**config.mk**
```make
export PLATFORM = ihp-sg13g2
export DESIGN_NAME = paddle_ctrl
export DESIGN_NICKNAME = d
export VERILOG_FILES = /design/src/rtl/pong_pkg.sv /design/src/rtl/paddle_axis.sv /design/src/rtl/paddle_ctrl.sv
export SDC_FILE = /design/constraint.sdc
export NUM_CORES = 1
export LEC_CHECK = 0
export BUFFER_PORTS_ARGS = -buffer_cell sg13g2_buf_2
export CORE_MARGIN = 20
export CORE_UTILIZATION = 50
export CTS_CLUSTER_DIAMETER = 50
export CTS_CLUSTER_SIZE = 5
export DETAILED_ROUTE_END_ITERATION = 16
export GPL_TIMING_DRIVEN = 0
export MAX_ROUTING_LAYER = Metal4
export PLACE_DENSITY = 0.76
export SLEW_MARGIN = 20
export SYNTH_ARGS = -nofsm -noshare
export SYNTH_HDL_FRONTEND = slang
export SYNTH_SLANG_ARGS = --single-unit
export TNS_END_PERCENT = 30
```
**constraint.sdc**
```tcl
create_clock -name clk -period 3.4 [get_ports clk]
set_input_delay 0.34 -clock clk [delete_from_list [all_inputs] [get_ports clk]]
set_output_delay 0.34 -clock clk [all_outputs]
set_load 0.02 [all_outputs]
```
**src/rtl/pong_pkg.sv**
```systemverilog
// Shared types and geometry helpers for the Pong core: button direction
// encoding, paddle FSM states and playfield limit derivation.
package pong_pkg;

  localparam int SCREEN_H_DEF    = 480;
  localparam int PADDLE_H_DEF    = 64;
  localparam int Y_W_DEF         = 10;
  localparam int STEP_DEF        = 4;
  localparam int FAST_STEP_DEF   = 8;
  localparam int HOLD_FRAMES_DEF = 8;

  // Values mirror the raw button code so decoding is a straight compare.
  typedef enum logic [1:0] {
    DIR_NONE = 2'b00,
    DIR_DOWN = 2'b01,
    DIR_UP   = 2'b10
  } dir_t;

  typedef enum logic [1:0] {
    ST_IDLE = 2'b00,
    ST_SLOW = 2'b01,
    ST_FAST = 2'b10
  } paddle_state_t;

  function automatic int y_max(input int screen_h, input int paddle_h);
    return screen_h - paddle_h;
  endfunction

  function automatic int y_center(input int screen_h, input int paddle_h);
    return y_max(screen_h, paddle_h) / 2;
  endfunction

  // Both buttons pressed cancels out, same as none pressed.
  function automatic dir_t decode_dir(input logic [1:0] btns);
    dir_t d;
    case (btns)
      2'b10:   d = DIR_UP;
      2'b01:   d = DIR_DOWN;
      default: d = DIR_NONE;
    endcase
    return d;
  endfunction

endpackage

```
**src/rtl/paddle_axis.sv**
```systemverilog
// One player's paddle: direction decode, slow/fast hold FSM, hold counter
// and playfield clamp. Position and fast flag are registered.
module paddle_axis
  import pong_pkg::*;
#(
  parameter int SCREEN_H    = SCREEN_H_DEF,
  parameter int PADDLE_H    = PADDLE_H_DEF,
  parameter int Y_W         = Y_W_DEF,
  parameter int STEP        = STEP_DEF,
  parameter int FAST_STEP   = FAST_STEP_DEF,
  parameter int HOLD_FRAMES = HOLD_FRAMES_DEF
) (
  input  logic           clk,
  input  logic           rst,
  input  logic           tick,
  input  logic           recenter,
  input  logic [1:0]     btns,
  output logic [Y_W-1:0] y,
  output logic           fast
);

  localparam int YMAX    = y_max(SCREEN_H, PADDLE_H);
  localparam int YCENTER = y_center(SCREEN_H, PADDLE_H);
  localparam int HW      = $clog2(HOLD_FRAMES + 1);
  localparam int ONE     = 1;

  localparam logic [Y_W:0]   YMAX_X    = YMAX[Y_W:0];
  localparam logic [Y_W-1:0] YCENTER_Y = YCENTER[Y_W-1:0];
  localparam logic [Y_W:0]   STEP_X    = STEP[Y_W:0];
  localparam logic [Y_W:0]   FAST_X    = FAST_STEP[Y_W:0];
  localparam logic [HW-1:0]  HOLD_MAX  = HOLD_FRAMES[HW-1:0];
  localparam logic [HW-1:0]  HOLD_ONE  = ONE[HW-1:0];
  // State entered after the first frame of a fresh run of one direction.
  localparam paddle_state_t  FIRST_ST  = (HOLD_FRAMES <= 1) ? ST_FAST : ST_SLOW;

  paddle_state_t  state_r, state_s;
  dir_t           last_dir_r, last_dir_s, dir_s, move_s;
  logic [HW-1:0]  hold_r, hold_s, hold_inc_s;
  logic [Y_W:0]   step_s, y_ext_s, diff_s, sum_s;
  logic [Y_W-1:0] y_r, y_s;
  logic           fast_r;

  assign dir_s      = decode_dir(btns);
  assign hold_inc_s = (hold_r >= HOLD_MAX) ? HOLD_MAX : hold_r + HOLD_ONE;

  // Next FSM state, hold count and requested move for this tick.
  always_comb begin
    state_s    = state_r;
    last_dir_s = last_dir_r;
    hold_s     = hold_r;
    move_s     = DIR_NONE;
    step_s     = STEP_X;
    if (tick) begin
      case (state_r)
        ST_IDLE: begin
          if (dir_s != DIR_NONE) begin
            move_s     = dir_s;
            hold_s     = HOLD_ONE;
            last_dir_s = dir_s;
            state_s    = FIRST_ST;
          end else begin
            hold_s = {HW{1'b0}};
          end
        end
        ST_SLOW: begin
          if (dir_s == DIR_NONE) begin
            state_s = ST_IDLE;
            hold_s  = {HW{1'b0}};
          end else if (dir_s != last_dir_r) begin
            move_s     = dir_s;
            hold_s     = HOLD_ONE;
            last_dir_s = dir_s;
            state_s    = FIRST_ST;
          end else begin
            move_s  = dir_s;
            hold_s  = hold_inc_s;
            state_s = (hold_inc_s >= HOLD_MAX) ? ST_FAST : ST_SLOW;
          end
        end
        ST_FAST: begin
          if (dir_s == DIR_NONE) begin
            state_s = ST_IDLE;
            hold_s  = {HW{1'b0}};
          end else if (dir_s == last_dir_r) begin
            move_s = dir_s;
            step_s = FAST_X;
          end else begin
            move_s     = dir_s;
            hold_s     = HOLD_ONE;
            last_dir_s = dir_s;
            state_s    = FIRST_ST;
          end
        end
        default: begin
          state_s    = ST_IDLE;
          hold_s     = {HW{1'b0}};
          last_dir_s = DIR_NONE;
        end
      endcase
    end else begin
      move_s = DIR_NONE;
    end
  end

  // Clamp the requested move to [0, YMAX]; the FSM advances regardless.
  always_comb begin
    y_ext_s = {1'b0, y_r};
    diff_s  = y_ext_s - step_s;
    sum_s   = y_ext_s + step_s;
    case (move_s)
      DIR_UP:   y_s = (y_ext_s < step_s) ? {Y_W{1'b0}} : diff_s[Y_W-1:0];
      DIR_DOWN: y_s = (sum_s > YMAX_X) ? YMAX_X[Y_W-1:0] : sum_s[Y_W-1:0];
      default:  y_s = y_r;
    endcase
  end

  // State registers; reset and recenter both restore the centred idle paddle.
  always_ff @(posedge clk) begin
    if (rst || recenter) begin
      state_r    <= ST_IDLE;
      last_dir_r <= DIR_NONE;
      hold_r     <= {HW{1'b0}};
      y_r        <= YCENTER_Y;
      fast_r     <= 1'b0;
    end else begin
      state_r    <= state_s;
      last_dir_r <= last_dir_s;
      hold_r     <= hold_s;
      y_r        <= y_s;
      fast_r     <= (state_s == ST_FAST);
    end
  end

  assign y    = y_r;
  assign fast = fast_r;

endmodule

```
**src/rtl/paddle_ctrl.sv**
```systemverilog
// Two-player paddle motion controller: gates frame ticks with enable and
// recenter, and drives one paddle_axis per player.
module paddle_ctrl
  import pong_pkg::*;
#(
  parameter int SCREEN_H    = SCREEN_H_DEF,
  parameter int PADDLE_H    = PADDLE_H_DEF,
  parameter int Y_W         = Y_W_DEF,
  parameter int STEP        = STEP_DEF,
  parameter int FAST_STEP   = FAST_STEP_DEF,
  parameter int HOLD_FRAMES = HOLD_FRAMES_DEF
) (
  input  logic           clk,
  input  logic           rst,
  input  logic           frame_tick,
  input  logic           enable,
  input  logic           recenter,
  input  logic [1:0]     p1_btns,
  input  logic [1:0]     p2_btns,
  output logic [Y_W-1:0] p1_y,
  output logic [Y_W-1:0] p2_y,
  output logic           p1_fast,
  output logic           p2_fast
);

  logic tick_s;

  // Recenter outranks a tick arriving in the same cycle.
  assign tick_s = frame_tick & enable & ~recenter;

  paddle_axis #(
    .SCREEN_H(SCREEN_H), .PADDLE_H(PADDLE_H), .Y_W(Y_W),
    .STEP(STEP), .FAST_STEP(FAST_STEP), .HOLD_FRAMES(HOLD_FRAMES)
  ) u_p1 (
    .clk(clk), .rst(rst), .tick(tick_s), .recenter(recenter),
    .btns(p1_btns), .y(p1_y), .fast(p1_fast)
  );

  paddle_axis #(
    .SCREEN_H(SCREEN_H), .PADDLE_H(PADDLE_H), .Y_W(Y_W),
    .STEP(STEP), .FAST_STEP(FAST_STEP), .HOLD_FRAMES(HOLD_FRAMES)
  ) u_p2 (
    .clk(clk), .rst(rst), .tick(tick_s), .recenter(recenter),
    .btns(p2_btns), .y(p2_y), .fast(p2_fast)
  );

endmodule

```
**ihp-sg13g2_excerpts/config.mk**
```make
# From ihp-sg13g2/config.mk (excerpt)
# A value set with ?= is a default, which the design's own settings replace.
export DONT_USE_CELLS += \
sg13g2_lgcp_1 \
sg13g2_sighold \
sg13g2_slgcp_1 \
sg13g2_dfrbp_2
export IO_PLACER_V ?= Metal2
export IO_PLACER_H ?= Metal3
export MIN_ROUTING_LAYER    ?= Metal2
export MAX_ROUTING_LAYER    ?= Metal5
```
**ihp-sg13g2_excerpts/tech.lef**
```lef
# From ihp-sg13g2/lef/sg13g2_tech.lef (excerpt)
LAYER Metal1
  TYPE ROUTING ;
  DIRECTION HORIZONTAL ;
  PITCH 0.42 ;
  WIDTH 0.16 ;
END Metal1
LAYER Metal2
  TYPE ROUTING ;
  DIRECTION VERTICAL ;
  PITCH 0.48 ;
  WIDTH 0.20 ;
END Metal2
LAYER Metal3
  TYPE ROUTING ;
  DIRECTION HORIZONTAL ;
  PITCH 0.42 ;
  WIDTH 0.20 ;
END Metal3
LAYER Metal4
  TYPE ROUTING ;
  DIRECTION VERTICAL ;
  PITCH 0.48 ;
  WIDTH 0.20 ;
END Metal4
LAYER Metal5
  TYPE ROUTING ;
  DIRECTION HORIZONTAL ;
  PITCH 0.42 ;
  WIDTH 0.20 ;
END Metal5
# From ihp-sg13g2/lef/sg13g2_stdcell.lef (excerpt)
SITE CoreSite
  CLASS CORE ;
  SIZE 0.48 BY 3.78 ;
END CoreSite
```
**ihp-sg13g2_excerpts/setRC.tcl**
```tcl
# From ihp-sg13g2/setRC.tcl (excerpt)
# kohm/um and pF/um, for estimates until the routed wires are extracted.
set_layer_rc -layer Metal2 -resistance 2.53519E-03 -capacitance 1.69121E-04
set_layer_rc -layer Metal3 -resistance 1.54329E-03 -capacitance 1.82832E-04
set_layer_rc -layer Metal4 -resistance 6.31424E-04 -capacitance 1.66454E-04
set_layer_rc -layer Metal5 -resistance 6.84051E-04 -capacitance 8.57431E-05
set_wire_rc -signal -resistance 2.07259E-03 -capacitance 1.73072E-04
set_wire_rc -clock -resistance 2.48603E-03 -capacitance 1.44812E-04
```
**ihp-sg13g2_excerpts/cells.lib**
```liberty
/* Excerpt of the cell library that the flow read, with its values unchanged. Cells: for some kinds
   of gate, the type with the most total area after synthesis of the first run. It also covers part
   of the worst setup path after layout of the first run. Some of that path's arcs have their delay
   table, in full. Further tables are examples, with their first few index points only. Other cells,
   attributes and tables are omitted. */
/* ihp-sg13g2/lib/sg13g2_stdcell_typ_1p20V_25C.lib */
library (sg13g2_stdcell_typ_1p20V_25C) {
  delay_model : table_lookup;
  capacitive_load_unit (1,pf);
  leakage_power_unit : "1pW";
  time_unit : "1ns";
  voltage_unit : "1V";
  nom_temperature : 25;
  nom_voltage : 1.2;
  operating_conditions (sg13g2_stdcell_typ_1p20V_25C) {
    process : 1;
    temperature : 25;
    voltage : 1.2;
  }
  power_lut_template (POWER_7x7ds1) {
    variable_1 : input_transition_time;
    variable_2 : total_output_net_capacitance;
  }
  lu_table_template (TIMING_DELAY_7x7ds1) {
    variable_1 : input_net_transition;
    variable_2 : total_output_net_capacitance;
  }
  power_lut_template (passive_POWER_7x1ds1) {
    variable_1 : input_transition_time;
  }
  cell (sg13g2_a21oi_1) {
    area : 9.072;
    cell_leakage_power : 114.477;
    pin (Y) {
      direction : "output";
      function : "!((A1*A2)+B1)";
      internal_power () {
        related_pin : "B1";
        rise_power (POWER_7x7ds1) {
          index_1 ("0.0186, 0.0966");
          index_2 ("0.001, 0.0234, 0.039");
          values ( \
            "0.00220478, 0.00264468, 0.0026041", \
            "0.00214634, 0.00240001, 0.00244723" \
          );
        }
      }
    }
    pin (A1) {
      direction : "input";
      capacitance : 0.00301392;
    }
    pin (A2) {
      direction : "input";
      capacitance : 0.00304949;
    }
    pin (B1) {
      direction : "input";
      capacitance : 0.00287829;
    }
  }
  cell (sg13g2_buf_2) {
    area : 9.072;
    pin (X) {
      direction : "output";
      function : "A";
      timing () {
        related_pin : "A";
        timing_sense : positive_unate;
        timing_type : combinational;
        cell_fall (TIMING_DELAY_7x7ds1) {
          index_1 ("0.0186, 0.0966, 0.174, 0.3294, 0.6408, 1.263, 2.5074");
          index_2 ("0.001, 0.0468, 0.078, 0.1296, 0.216, 0.36, 0.6");
          values ( \
            "0.0610477, 0.122568, 0.157706, 0.215185, 0.311077, 0.470558, 0.736255", \
            "0.0973287, 0.160149, 0.195372, 0.252816, 0.348678, 0.508213, 0.773823", \
            "0.121182, 0.185907, 0.221283, 0.278717, 0.374545, 0.533945, 0.799671", \
            "0.154834, 0.224317, 0.259635, 0.317004, 0.4127, 0.572011, 0.837483", \
            "0.200369, 0.278554, 0.314848, 0.371552, 0.466412, 0.625818, 0.890958", \
            "0.25536, 0.348347, 0.386094, 0.442896, 0.537948, 0.696205, 0.961124", \
            "0.323575, 0.436744, 0.478766, 0.539276, 0.635419, 0.794093, 1.05872" \
          );
        }
      }
    }
    pin (A) {
      direction : "input";
      capacitance : 0.00261926;
    }
  }
  cell (sg13g2_dfrbpq_1) {
    area : 48.9888;
    cell_leakage_power : 510.516;
    pin (Q) {
      direction : "output";
      function : "IQ";
    }
    pin (CLK) {
      direction : "input";
      capacitance : 0.00276968;
      internal_power () {
        rise_power (passive_POWER_7x1ds1) {
          index_1 ("0.0186, 0.0966, 0.174");
          values ( \
            "0.0110468, 0.0106605, 0.0106869" \
          );
        }
      }
    }
    pin (D) {
      direction : "input";
      capacitance : 0.00141962;
    }
    pin (RESET_B) {
      direction : "input";
      capacitance : 0.00508666;
    }
    ff (IQ,IQN) {
      clear : "RESET_B'";
      clocked_on : "CLK";
      next_state : "D";
    }
  }
  cell (sg13g2_nand3_1) {
    area : 9.072;
    cell_leakage_power : 87.1848;
    pin (Y) {
      direction : "output";
      function : "!(A*B*C)";
    }
    pin (A) {
      direction : "input";
      capacitance : 0.00287977;
    }
    pin (B) {
      direction : "input";
      capacitance : 0.00300949;
    }
    pin (C) {
      direction : "input";
      capacitance : 0.00297917;
    }
  }
  cell (sg13g2_nor2_1) {
    area : 7.2576;
    cell_leakage_power : 82.9235;
    pin (Y) {
      direction : "output";
      function : "!(A+B)";
    }
    pin (A) {
      direction : "input";
      capacitance : 0.00304068;
    }
    pin (B) {
      direction : "input";
      capacitance : 0.00291906;
    }
  }
  cell (sg13g2_o21ai_1) {
    area : 9.072;
    cell_leakage_power : 126.64;
    pin (Y) {
      direction : "output";
      function : "!((A1+A2)*B1)";
      timing () {
        related_pin : "A2";
        timing_sense : negative_unate;
        timing_type : combinational;
        cell_rise (TIMING_DELAY_7x7ds1) {
          index_1 ("0.0186, 0.0966, 0.174, 0.3294, 0.6408, 1.263, 2.5074");
          index_2 ("0.001, 0.0234, 0.039, 0.0648, 0.108, 0.18, 0.3");
          values ( \
            "0.0584838, 0.216364, 0.323736, 0.501108, 0.797254, 1.29094, 2.11355", \
            "0.0878974, 0.251992, 0.359716, 0.537206, 0.834034, 1.32767, 2.1505", \
            "0.108542, 0.286795, 0.394957, 0.572486, 0.869307, 1.3633, 2.186", \
            "0.138326, 0.351492, 0.466028, 0.646014, 0.942668, 1.43697, 2.25916", \
            "0.182284, 0.454787, 0.590403, 0.787454, 1.09313, 1.58775, 2.4096", \
            "0.246029, 0.602823, 0.773941, 1.01491, 1.36082, 1.8818, 2.7062", \
            "0.341258, 0.812032, 1.03885, 1.34698, 1.78162, 2.39048, 3.28783" \
          );
        }
      }
    }
    pin (A1) {
      direction : "input";
      capacitance : 0.00337155;
    }
    pin (A2) {
      direction : "input";
      capacitance : 0.0033406;
    }
    pin (B1) {
      direction : "input";
      capacitance : 0.00320963;
    }
  }
  cell (sg13g2_or2_1) {
    area : 9.072;
    pin (X) {
      direction : "output";
      function : "(A+B)";
      timing () {
        related_pin : "A";
        timing_sense : positive_unate;
        timing_type : combinational;
        cell_fall (TIMING_DELAY_7x7ds1) {
          index_1 ("0.0186, 0.0966, 0.174, 0.3294, 0.6408, 1.263, 2.5074");
          index_2 ("0.001, 0.0234, 0.039, 0.0648, 0.108, 0.18, 0.3");
          values ( \
            "0.0927283, 0.157376, 0.193404, 0.251186, 0.347438, 0.507274, 0.773598", \
            "0.122088, 0.187558, 0.223618, 0.281505, 0.377676, 0.537585, 0.803749", \
            "0.142595, 0.209748, 0.246085, 0.304107, 0.400403, 0.56034, 0.826462", \
            "0.172335, 0.242905, 0.279786, 0.338107, 0.434607, 0.594686, 0.861024", \
            "0.213307, 0.291009, 0.328787, 0.387454, 0.484162, 0.64445, 0.910705", \
            "0.26711, 0.357022, 0.396859, 0.456482, 0.553222, 0.713341, 0.979829", \
            "0.336375, 0.446058, 0.490839, 0.553883, 0.653295, 0.813734, 1.08136" \
          );
        }
      }
    }
    pin (A) {
      direction : "input";
      capacitance : 0.00246875;
    }
    pin (B) {
      direction : "input";
      capacitance : 0.00229712;
    }
  }
}
```
# ---- After elaboration in Yosys (flattened, before gate mapping)
# Index checks and enable logic that the tools add are counted.
# Widths: inputs -> output; s select.
dict set report word_totals {
  word_cells 138
  input_bits 9
  regBits 38
}
dict set report classes {
  mux 66
  eq_ne 30
  n_bitwise 3
  n_addsub 6
  n_reduce_logical 15
  n_lt_le_gt_ge 8
}
# op n
set ops {}
lappend ops {{$mux 11} 6}
lappend ops {{$mux 2} 30}
lappend ops {{$mux 4} 12}
lappend ops {{$mux 10} 4}
lappend ops {{$pmux 10 s2} 2}
lappend ops {{$pmux 2 s3} 4}
lappend ops {{$pmux 4 s3} 2}
lappend ops {{$add 10x11->11} 2}
lappend ops {{$gt 11x9->1 const B} 2}
lappend ops {{$lt 10x11->1} 2}
lappend ops {{$sub 10x10->10} 2}
lappend ops {{$eq 2x2->1 const B} 8}
lappend ops {{$ge 4x4->1 const B} 4}
lappend ops {{$pmux 2 s2} 4}
lappend ops {{$eq 2x1->1 const B} 6}
lappend ops {{$ne 2x2->1 const B} 6}
lappend ops {{$reduce_and 6->1} 2}
lappend ops {{$add 4x1->4 const B} 2}
lappend ops {{$logic_not 2->1} 4}
lappend ops {{$ne 2x1->1 const B} 4}
lappend ops {{$reduce_bool 2->1} 4}
lappend ops {{$ne 3x2->1 const B} 2}
lappend ops {{$eq 2x2->1} 2}
lappend ops {{$ne 2x2->1} 2}
lappend ops {{other kinds (6)} 10}

# ---- Depth between registers and ports, before layout
# Gate-level depths: netlist of the first run.
dict set report logic_depth {
  depth_word 11
  depth_mapped 8
  mapped_depth_nobuf 7
}

# ---- Hierarchy
# Synthesis of the first run repeated with hierarchy kept, for this count alone.
dict set report hier_totals {
  cells_unflattened 377
  hier_area_um2 4845.8
}
# module cells_per_inst seq_area_each_um2 area_per_inst_um2 n_inst
set by_module_without_submodules {}
lappend by_module_without_submodules {{paddle_axis at u_p2} 186 832.8 2429.2 1}
lappend by_module_without_submodules {{paddle_axis at u_p1} 189 832.8 2394.8 1}
lappend by_module_without_submodules {paddle_ctrl 2 0.0 21.8 1}

# ---- Worst setup path before layout of the first run
# Ideal clock, no wire load.
dict set report synth_timing {
  path_kind {input to register}
  start {input recenter}
  end {register u_p1.y_r[8], in the netlist u_p1.y[8]}
  setup_ns 0.139
  slack_ns 1.788
  required_ns 3.261
  n_path_buf 0
  stages 7
  arrival_time_ns 1.473
  cell_sequence {nand3b_1 or2_1 o21ai_1 nand3_1 nor4_2 o21ai_1 a221oi_1}
}
dict set report synth_between {
  elab_chain_len 7
  word_cells_on_any_way 15
  classes_between {add/sub: 2; order compare: 2; eq/ne: 2; mux: 5; bitwise: 2; reduce/logical: 2}
}
# element line_no
set synth_lines {}
lappend synth_lines {{from (decl)} paddle_ctrl.sv:17} ;# input logic recenter,
lappend synth_lines {{$not 1->1} paddle_ctrl.sv:29} ;# assign tick_s = frame_tick & enable & ~recenter;
lappend synth_lines {{$and 1x1->1} paddle_ctrl.sv:29}
lappend synth_lines {{$mux 11} paddle_axis.sv:53} ;# if (tick) begin
lappend synth_lines {{$add 10x11->11} paddle_axis.sv:109} ;# sum_s = y_ext_s + step_s;
lappend synth_lines {{$gt 11x9->1} paddle_axis.sv:112} ;# DIR_DOWN: y_s = (sum_s > YMAX_X) ? YMAX_X[Y_W-1:0] : sum_s[Y_W-1:0];
lappend synth_lines {{$mux 10} paddle_axis.sv:112}
lappend synth_lines {{$pmux 10 s2} paddle_axis.sv:110} ;# case (move_s)
lappend synth_lines {{to (signal assigned)} paddle_axis.sv:129} ;# y_r <= y_s;
lappend synth_lines {{to (decl)} paddle_axis.sv:40} ;# logic [Y_W-1:0] y_r, y_s;
# Parallel ways exist; a longest one is shown, timed or not.
# A chain may end at the register's enable or synchronous reset.

# ---- Worst setup path in the final report of the first run
# Ends and elaborated chain as after synthesis.

# ---- Cells and area after synthesis of the first run, for the excerpt's cell types
# lib_cell n area_um2
set synth_cell_usage {}
lappend synth_cell_usage {dfrbpq_1 34 1665.6}
lappend synth_cell_usage {a21oi_1 40 362.9}
lappend synth_cell_usage {o21ai_1 38 344.7}
lappend synth_cell_usage {nor2_1 29 210.5}
lappend synth_cell_usage {nand3_1 23 208.7}
lappend synth_cell_usage {or2_1 9 81.6}
lappend synth_cell_usage {{other types (25)} 195 1882.9}
lappend synth_cell_usage {{all cells} 368 4756.9}

# ---- Worst setup path after layout of the first run, arc by arc
# Extracted parasitics: loads include the wires, and delays are computed at the effective capacitance, not at the whole load.
dict set report layout_launch {
  path_kind {input to register}
  input_arrival_ns 0.3400
}
# lib_cell arc edge_in_out input_wire_delay_ns in_slew_ns fanout output_load_pF arc_delay_ns
set layout_arcs {}
lappend layout_arcs {buf_2 {A -> X} {fall -> fall} 0.0000 0.0001 4 0.0167 0.0733}
lappend layout_arcs {nand3b_1 {A_N -> Y} {fall -> fall} 0.0002 0.0369 5 0.0260 0.2372}
lappend layout_arcs {or2_1 {A -> X} {fall -> fall} 0.0002 0.2326 3 0.0103 0.1823}
lappend layout_arcs {o21ai_1 {A2 -> Y} {fall -> rise} 0.0001 0.0515 7 0.0323 0.2925}
lappend layout_arcs {nand3_1 {B -> Y} {rise -> fall} 0.0003 0.3436 4 0.0187 0.2726}
lappend layout_arcs {nor4_2 {C -> Y} {fall -> rise} 0.0001 0.2150 4 0.0189 0.2515}
lappend layout_arcs {o21ai_1 {A2 -> Y} {rise -> fall} 0.0001 0.2241 1 0.0041 0.0984}
lappend layout_arcs {a221oi_1 {A2 -> Y} {fall -> rise} 0.0000 0.0584 1 0.0025 0.1474}
dict set report layout_path_end {
  arrival_time_ns 1.8963
  required_ns 3.4900
  slack_ns 1.5936
}

==> impl_metrics.yaml, run 1 <==
yosys:
  synth.most_common_cell: "a21oi_1"
  syn-cell-area_um2: 4760
  syn_area_per_cell_um2: 12.9
  synth.distinct_cells: 31
  synth_warnings: 1
  ys_top_cells_by_count: "a21oi_1, o21ai_1, dfrbpq_1"
  syn-instance-count: 368
  ys_ff_latch: 34
  ys_seq_area_frac: 0.350
  synth_top_area_share: 0.350
  yosysTopAreaCell: "dfrbpq_1"
  synth_area_leaders: "dfrbpq_1, a21oi_1, o21ai_1, nor2_1, nand3_1"
  ys.flop_type: "dfrbpq_1"
clock_network:
  cts-resized-gates: 0
  clockBufferDepth: 2
  root_buffer: "buf_4"
  hold_buffers: 0
  insertion_delay_ps: 230
  tritoncts: "done"
  postCtsSetupRepairBufs: 0
  path_clk_slew_ps: 40
  cts_sinks: 34
  cts_buffers: 9
  h-tree-depth: 3
sta:
  fin_crit_sh: 0.531
  setup_violations: 0
  rsz0062_at_grt: "no"
  slew_viol_final: 0
  tns_ps: 0
  finalClockSkew_ps: 5.67
  slew_headroom: 0.798
  fin_crit_ps: 1810
  final.setup.worst_slack_ps: 1590
  max_slew.worst_pin.slew_ps: 505
  whs_ps: 313
  fmax_mhz: 554
  drv_fanout: 0
  hold_violations: 0
grt:
  overflow: 0
  grt_pass1_wl_um: 15500
  grt_pass1_vias: 2745
  grt_start_max_net_pins: 9
  grt_antenna_before_repair: 0
  gr-usage-all-layers: 0.0966
detailed_routing:
  firstDrtPassIters: 5
  wl_um: 9600
  drc: 0
  drt_iter0_drc: 213
  wl_per_cell_um: 20.7
  via_count: 2895
  ant_nets: 0
  vias_per_cell: 6.25
finish:
  syn2layout_area_growth_pct: 16.6
  final_nets: 468
  final_cells: 463
  drive_gt1_frac: 0.0821
  final_util: 0.606
  fill_cells: 512
  n_antenna_cell: 0
floorplan:
  nWellTaps: 0
  die_y_um: 138
  io_pins: 31
  row_count: 25
  die_w_um: 138
  dieArea_um2: 18900
  start_util: 0.519
  core_um2: 9160
placed_design:
  dp_hpwl_um: 7410
  dp_cells: 448
  port-buffer-count: 26
  dp_slack_ps: 1450
  gp_congestion: 0.618
flow_run:
  cap_violations: 0
power_and_ir_drop:
  power.density_nw_per_um2: 145
  vdd_ir_drop_max_v: 0.00190
  p_leak_nw: 244
worst_hold_path:
  min_path_type: "flip-flop to flip-flop"
critical_path:
  start_kind: "primary input"
  crit_fanout: 7
  critPathArrivalTime_ps: 1900
  critPathCaptureType: "flip-flop"
  crit_required_ps: 3490
  critical_path_class: "primary input to flip-flop"
outcome:
  status: "complete, no violations"
-- power by group --
part | internal, W | switching [W]
Combinational | 0.0000204 | 0.0000400
Sequential | 0.000534 | 0.00000195
Clock | 0.000102 | 0.000103
-- critical path, cell delays in order --
cell and delay, ps:
buf_2 70, nand3b_1 240, or2_1 180, o21ai_1 290
nand3_1 270, nor4_2 250, o21ai_1 100, a221oi_1 150
-- layer usage --
layer	share of wire	global-route usage	wire length, µm
Metal5	0	-	0
Metal2	0.49	0.173	4750
Metal3	0.45	0.110	4310
Metal4	0.056	0.00196	540
-- cell families after synthesis --
logic type,share of synthesized area
AOI/OAI and AO/OA,0.223
other,0.00305
xor gates and xnor gates,0.0122
and+or+nand+nor,0.355
DFF,0.350
buffers and inverters,0.0484
muxes,0.00763
-- registers in the layout (all words and copies together) (netlist names) --
name,count
u_p2.fast,1
u_p1.last_dir_r,2
u_p2.last_dir_r,2
u_p1.hold_r,4
u_p1.fast,1
u_p1.state_r,2
u_p2.y,8
u_p1.y,8
u_p2.state_r,2
u_p2.hold_r,4
-- layout by cell type, fill, tap and decap left out, drive strengths merged, types with 14 or more instances in the layout --
master | synthesis | routed
nand3 | 23 | 23
dfrbpq | 34 | 34
a21oi | 40 | 40
buf | 22 | 75
nor3 | 22 | 22
nand2 | 27 | 27
inv | 13 | 19
nand2b | 16 | 16
tiehi | 1 | 34
o21ai | 38 | 38
nor2b | 14 | 14
nor2 | 29 | 29
-- worst paths after layout --
check	start	end	slack [ps]	depth (start not counted)
hold reg to reg	u_p2.hold_r[3]	u_p2.hold_r[3]	310	2
setup reg to reg	u_p1.last_dir_r[1]	u_p1.y[8]	1600	7
setup / recovery	recenter	u_p1.y[8]	1590	8
hold / removal	u_p2.hold_r[3]	u_p2.hold_r[3]	310	2
-- stage by stage --
stage,instance area [µm²],power [W]
floorplan,5020,0.000582
global placement,5250,0.000599
detailed placement,5390,0.000602
CTS,5550,0.000808
global route,5550,0.000832
finish,5550,0.000803
-- final cells by class --
cell class                 count  area [µm²]  share of cell area
timing repair buffer          44         367              0.0661
clock inverter                 6        32.7             0.00589
multi-input combinational    297        2850               0.513
clock buffer                   9         131              0.0235
sequential                    34        1670               0.300
buffer                        22         160              0.0288
tie                           38         276              0.0497
inverter                      13        70.8              0.0128
No activity file was read; power rests on OpenSTA's default activity.
==> inputs of run 2 (changes only) <==
==> constraint.sdc (replaced) <==
create_clock -name clk -period 1.85 [get_ports clk]
set_input_delay 0.185 -clock clk [delete_from_list [all_inputs] [get_ports clk]]
set_output_delay 0.185 -clock clk [all_outputs]
set_load 0.02 [all_outputs]
==> run 2 against run 1 <==
  * Register-to-register slack worse by 1400 ps
  * Via count fell by 2.4%
  * Wire length is 0.31% higher
  * Setup slack worse by 1400 ps
  * Die area unchanged
  * Largest power group unchanged
==> impl_metrics.yaml, run 2 (same netlist as run 1, synthesis figures left out) <==
outcome:
  status: "complete, no violations"
sta:
  fin_crit_ps: 1640
  final.setup.worst_slack_ps: 206
  rsz0062_at_grt: "no"
  finalClockSkew_ps: 5.11
  drv_fanout: 0
  slew_viol_final: 0
  max_slew.worst_pin.slew_ps: 504
  setup_violations: 0
  hold_violations: 0
  fin_crit_sh: 0.888
  tns_ps: 0
  slew_headroom: 0.799
  fmax_mhz: 608
grt:
  grt_use_metal3: 0.110
  use_metal2: 0.173
  grt_start_max_net_pins: 9
  gr-usage-all-layers: 0.0966
  use_metal4: 0.00196
  busiest_layer: "Metal2"
  grt_pass1_vias: 2745
  overflow: 0
  grt_antenna_before_repair: 0
  grt_pass1_wl_um: 15500
floorplan:
  dieArea_um2: 18900
  core_um2: 9160
  die_y_um: 138
  nWellTaps: 0
  die_w_um: 138
  row_count: 25
  io_pins: 31
  start_util: 0.519
clock_network:
  path_clk_slew_ps: 40
  postCtsSetupRepairBufs: 0
  hold_buffers: 0
  cts_buffers: 9
  root_buffer: "buf_4"
  h-tree-depth: 3
  insertion_delay_ps: 230
  tritoncts: "done"
  cts-resized-gates: 0
  clockBufferDepth: 2
  cts_sinks: 34
detailed_routing:
  drc: 0
  wl_um: 9630
  wl_per_cell_um: 20.7
  via_count: 2826
  drt_iter0_drc: 231
  firstDrtPassIters: 4
  ant_nets: 0
  vias_per_cell: 6.06
critical_path:
  path_buf_inv: 1
  critPathCaptureType: "flip-flop"
  crit_required_ps: 1960
  cpMostUsedCell: "a22oi_1"
  startpoint: "u_p2.last_dir_r[0]"
  critPathTopFamily: "compound AO/OA/AOI/OAI gates"
  max_stage_delay_ps: 230
  crit_fanout: 7
  cpMaxStageDelayCell: "nor4_1"
  start_kind: "flip-flop"
  critPathArrivalTime_ps: 1750
  r2r_start: "u_p2.last_dir_r[0]"
  critical_path_class: "flip-flop to flip-flop"
  path_cells: "nor2b_1 -> a22oi_1 -> or3_1 -> buf_1 -> a21o_1 -> nor4_1 -> a22oi_1 -> a21oi_1"
power_and_ir_drop:
  power.density_nw_per_um2: 265
  vdd_ir_drop_max_v: 0.00350
  total_power_w: 0.00148
  p_leak_nw: 242
finish:
  layout.area.seq_um2: 1670
  final_cells: 466
  syn2layout_area_growth_pct: 17.1
  final_cell_mix: "buf_1, a21oi_1, o21ai_1"
  fill_cells: 513
  multi_input_area_um2: 2850
  n_antenna_cell: 0
  final_nets: 471
  drive_gt1_frac: 0.0837
  layout_commonest_cell: "buf_1"
placed_design:
  dp_hpwl_um: 7410
  gp_congestion: 0.618
  dp_cells: 448
  dp_slack_ps: 56.2
  port-buffer-count: 26
worst_hold_path:
  min_from: "frame_tick"
  min_path_type: "primary input to flip-flop"
flow_run:
  cap_violations: 0
run 2: cell count changes in the layout (fill, tap and decap cells not counted):
cell,delta
buf_2,+1
buf_1,+2
run 2: tightest hold or removal path: cells and delay by family:
kind,cells,cell delay (ps)
and+or+nand+nor,1,50
buffers and inverters,1,70
AOI/OAI and AO/OA,1,70
run 2: metal layers:
metal	up-vias	routed length [µm]
Metal5	-	0
Metal4	0	526
Metal3	106	4260
Metal2	1221	4850
Metal1	1499	-
run 2: final cells by class:
cell class | instances | share of cell area
tie | 38 | 0.0495
sequential | 34 | 0.299
clock inverter | 6 | 0.00586
inverter | 13 | 0.0127
multi-input combinational | 297 | 0.511
timing repair buffer | 47 | 0.0700
clock buffer | 9 | 0.0234
buffer | 22 | 0.0287
run 2: report_power, final:
part	total (W)	internal [W]	switching (W)
sequential	0.000986	0.000982	0.00000359
clock	0.000379	0.000188	0.000191
combinational	0.000111	0.0000379	0.0000735
run 2: stage by stage:
| stage | utilization | instance area, µm² | hold WS [ps] |
|---|---|---|---|
| floorplan | - | 5020 | 278 |
| global placement | 0.573 | 5250 | 292 |
| detailed placement | 0.588 | 5390 | 300 |
| CTS | 0.606 | 5550 | 173 |
| global route | 0.608 | 5570 | 184 |
| finish | 0.608 | 5570 | 178 |
run 2: final timing paths:
| kind | slack [ps] | endpoint | depth (start not counted) |
|---|---|---|---|
| worst max-delay path | 210 | u_p2.y[5] | 8 |
| worst min-delay path | 180 | u_p2.state_r[1] | 3 |
| worst max register to register | 210 | u_p2.y[5] | 8 |
| worst min register to register | 310 | u_p2.hold_r[3] | 2 |
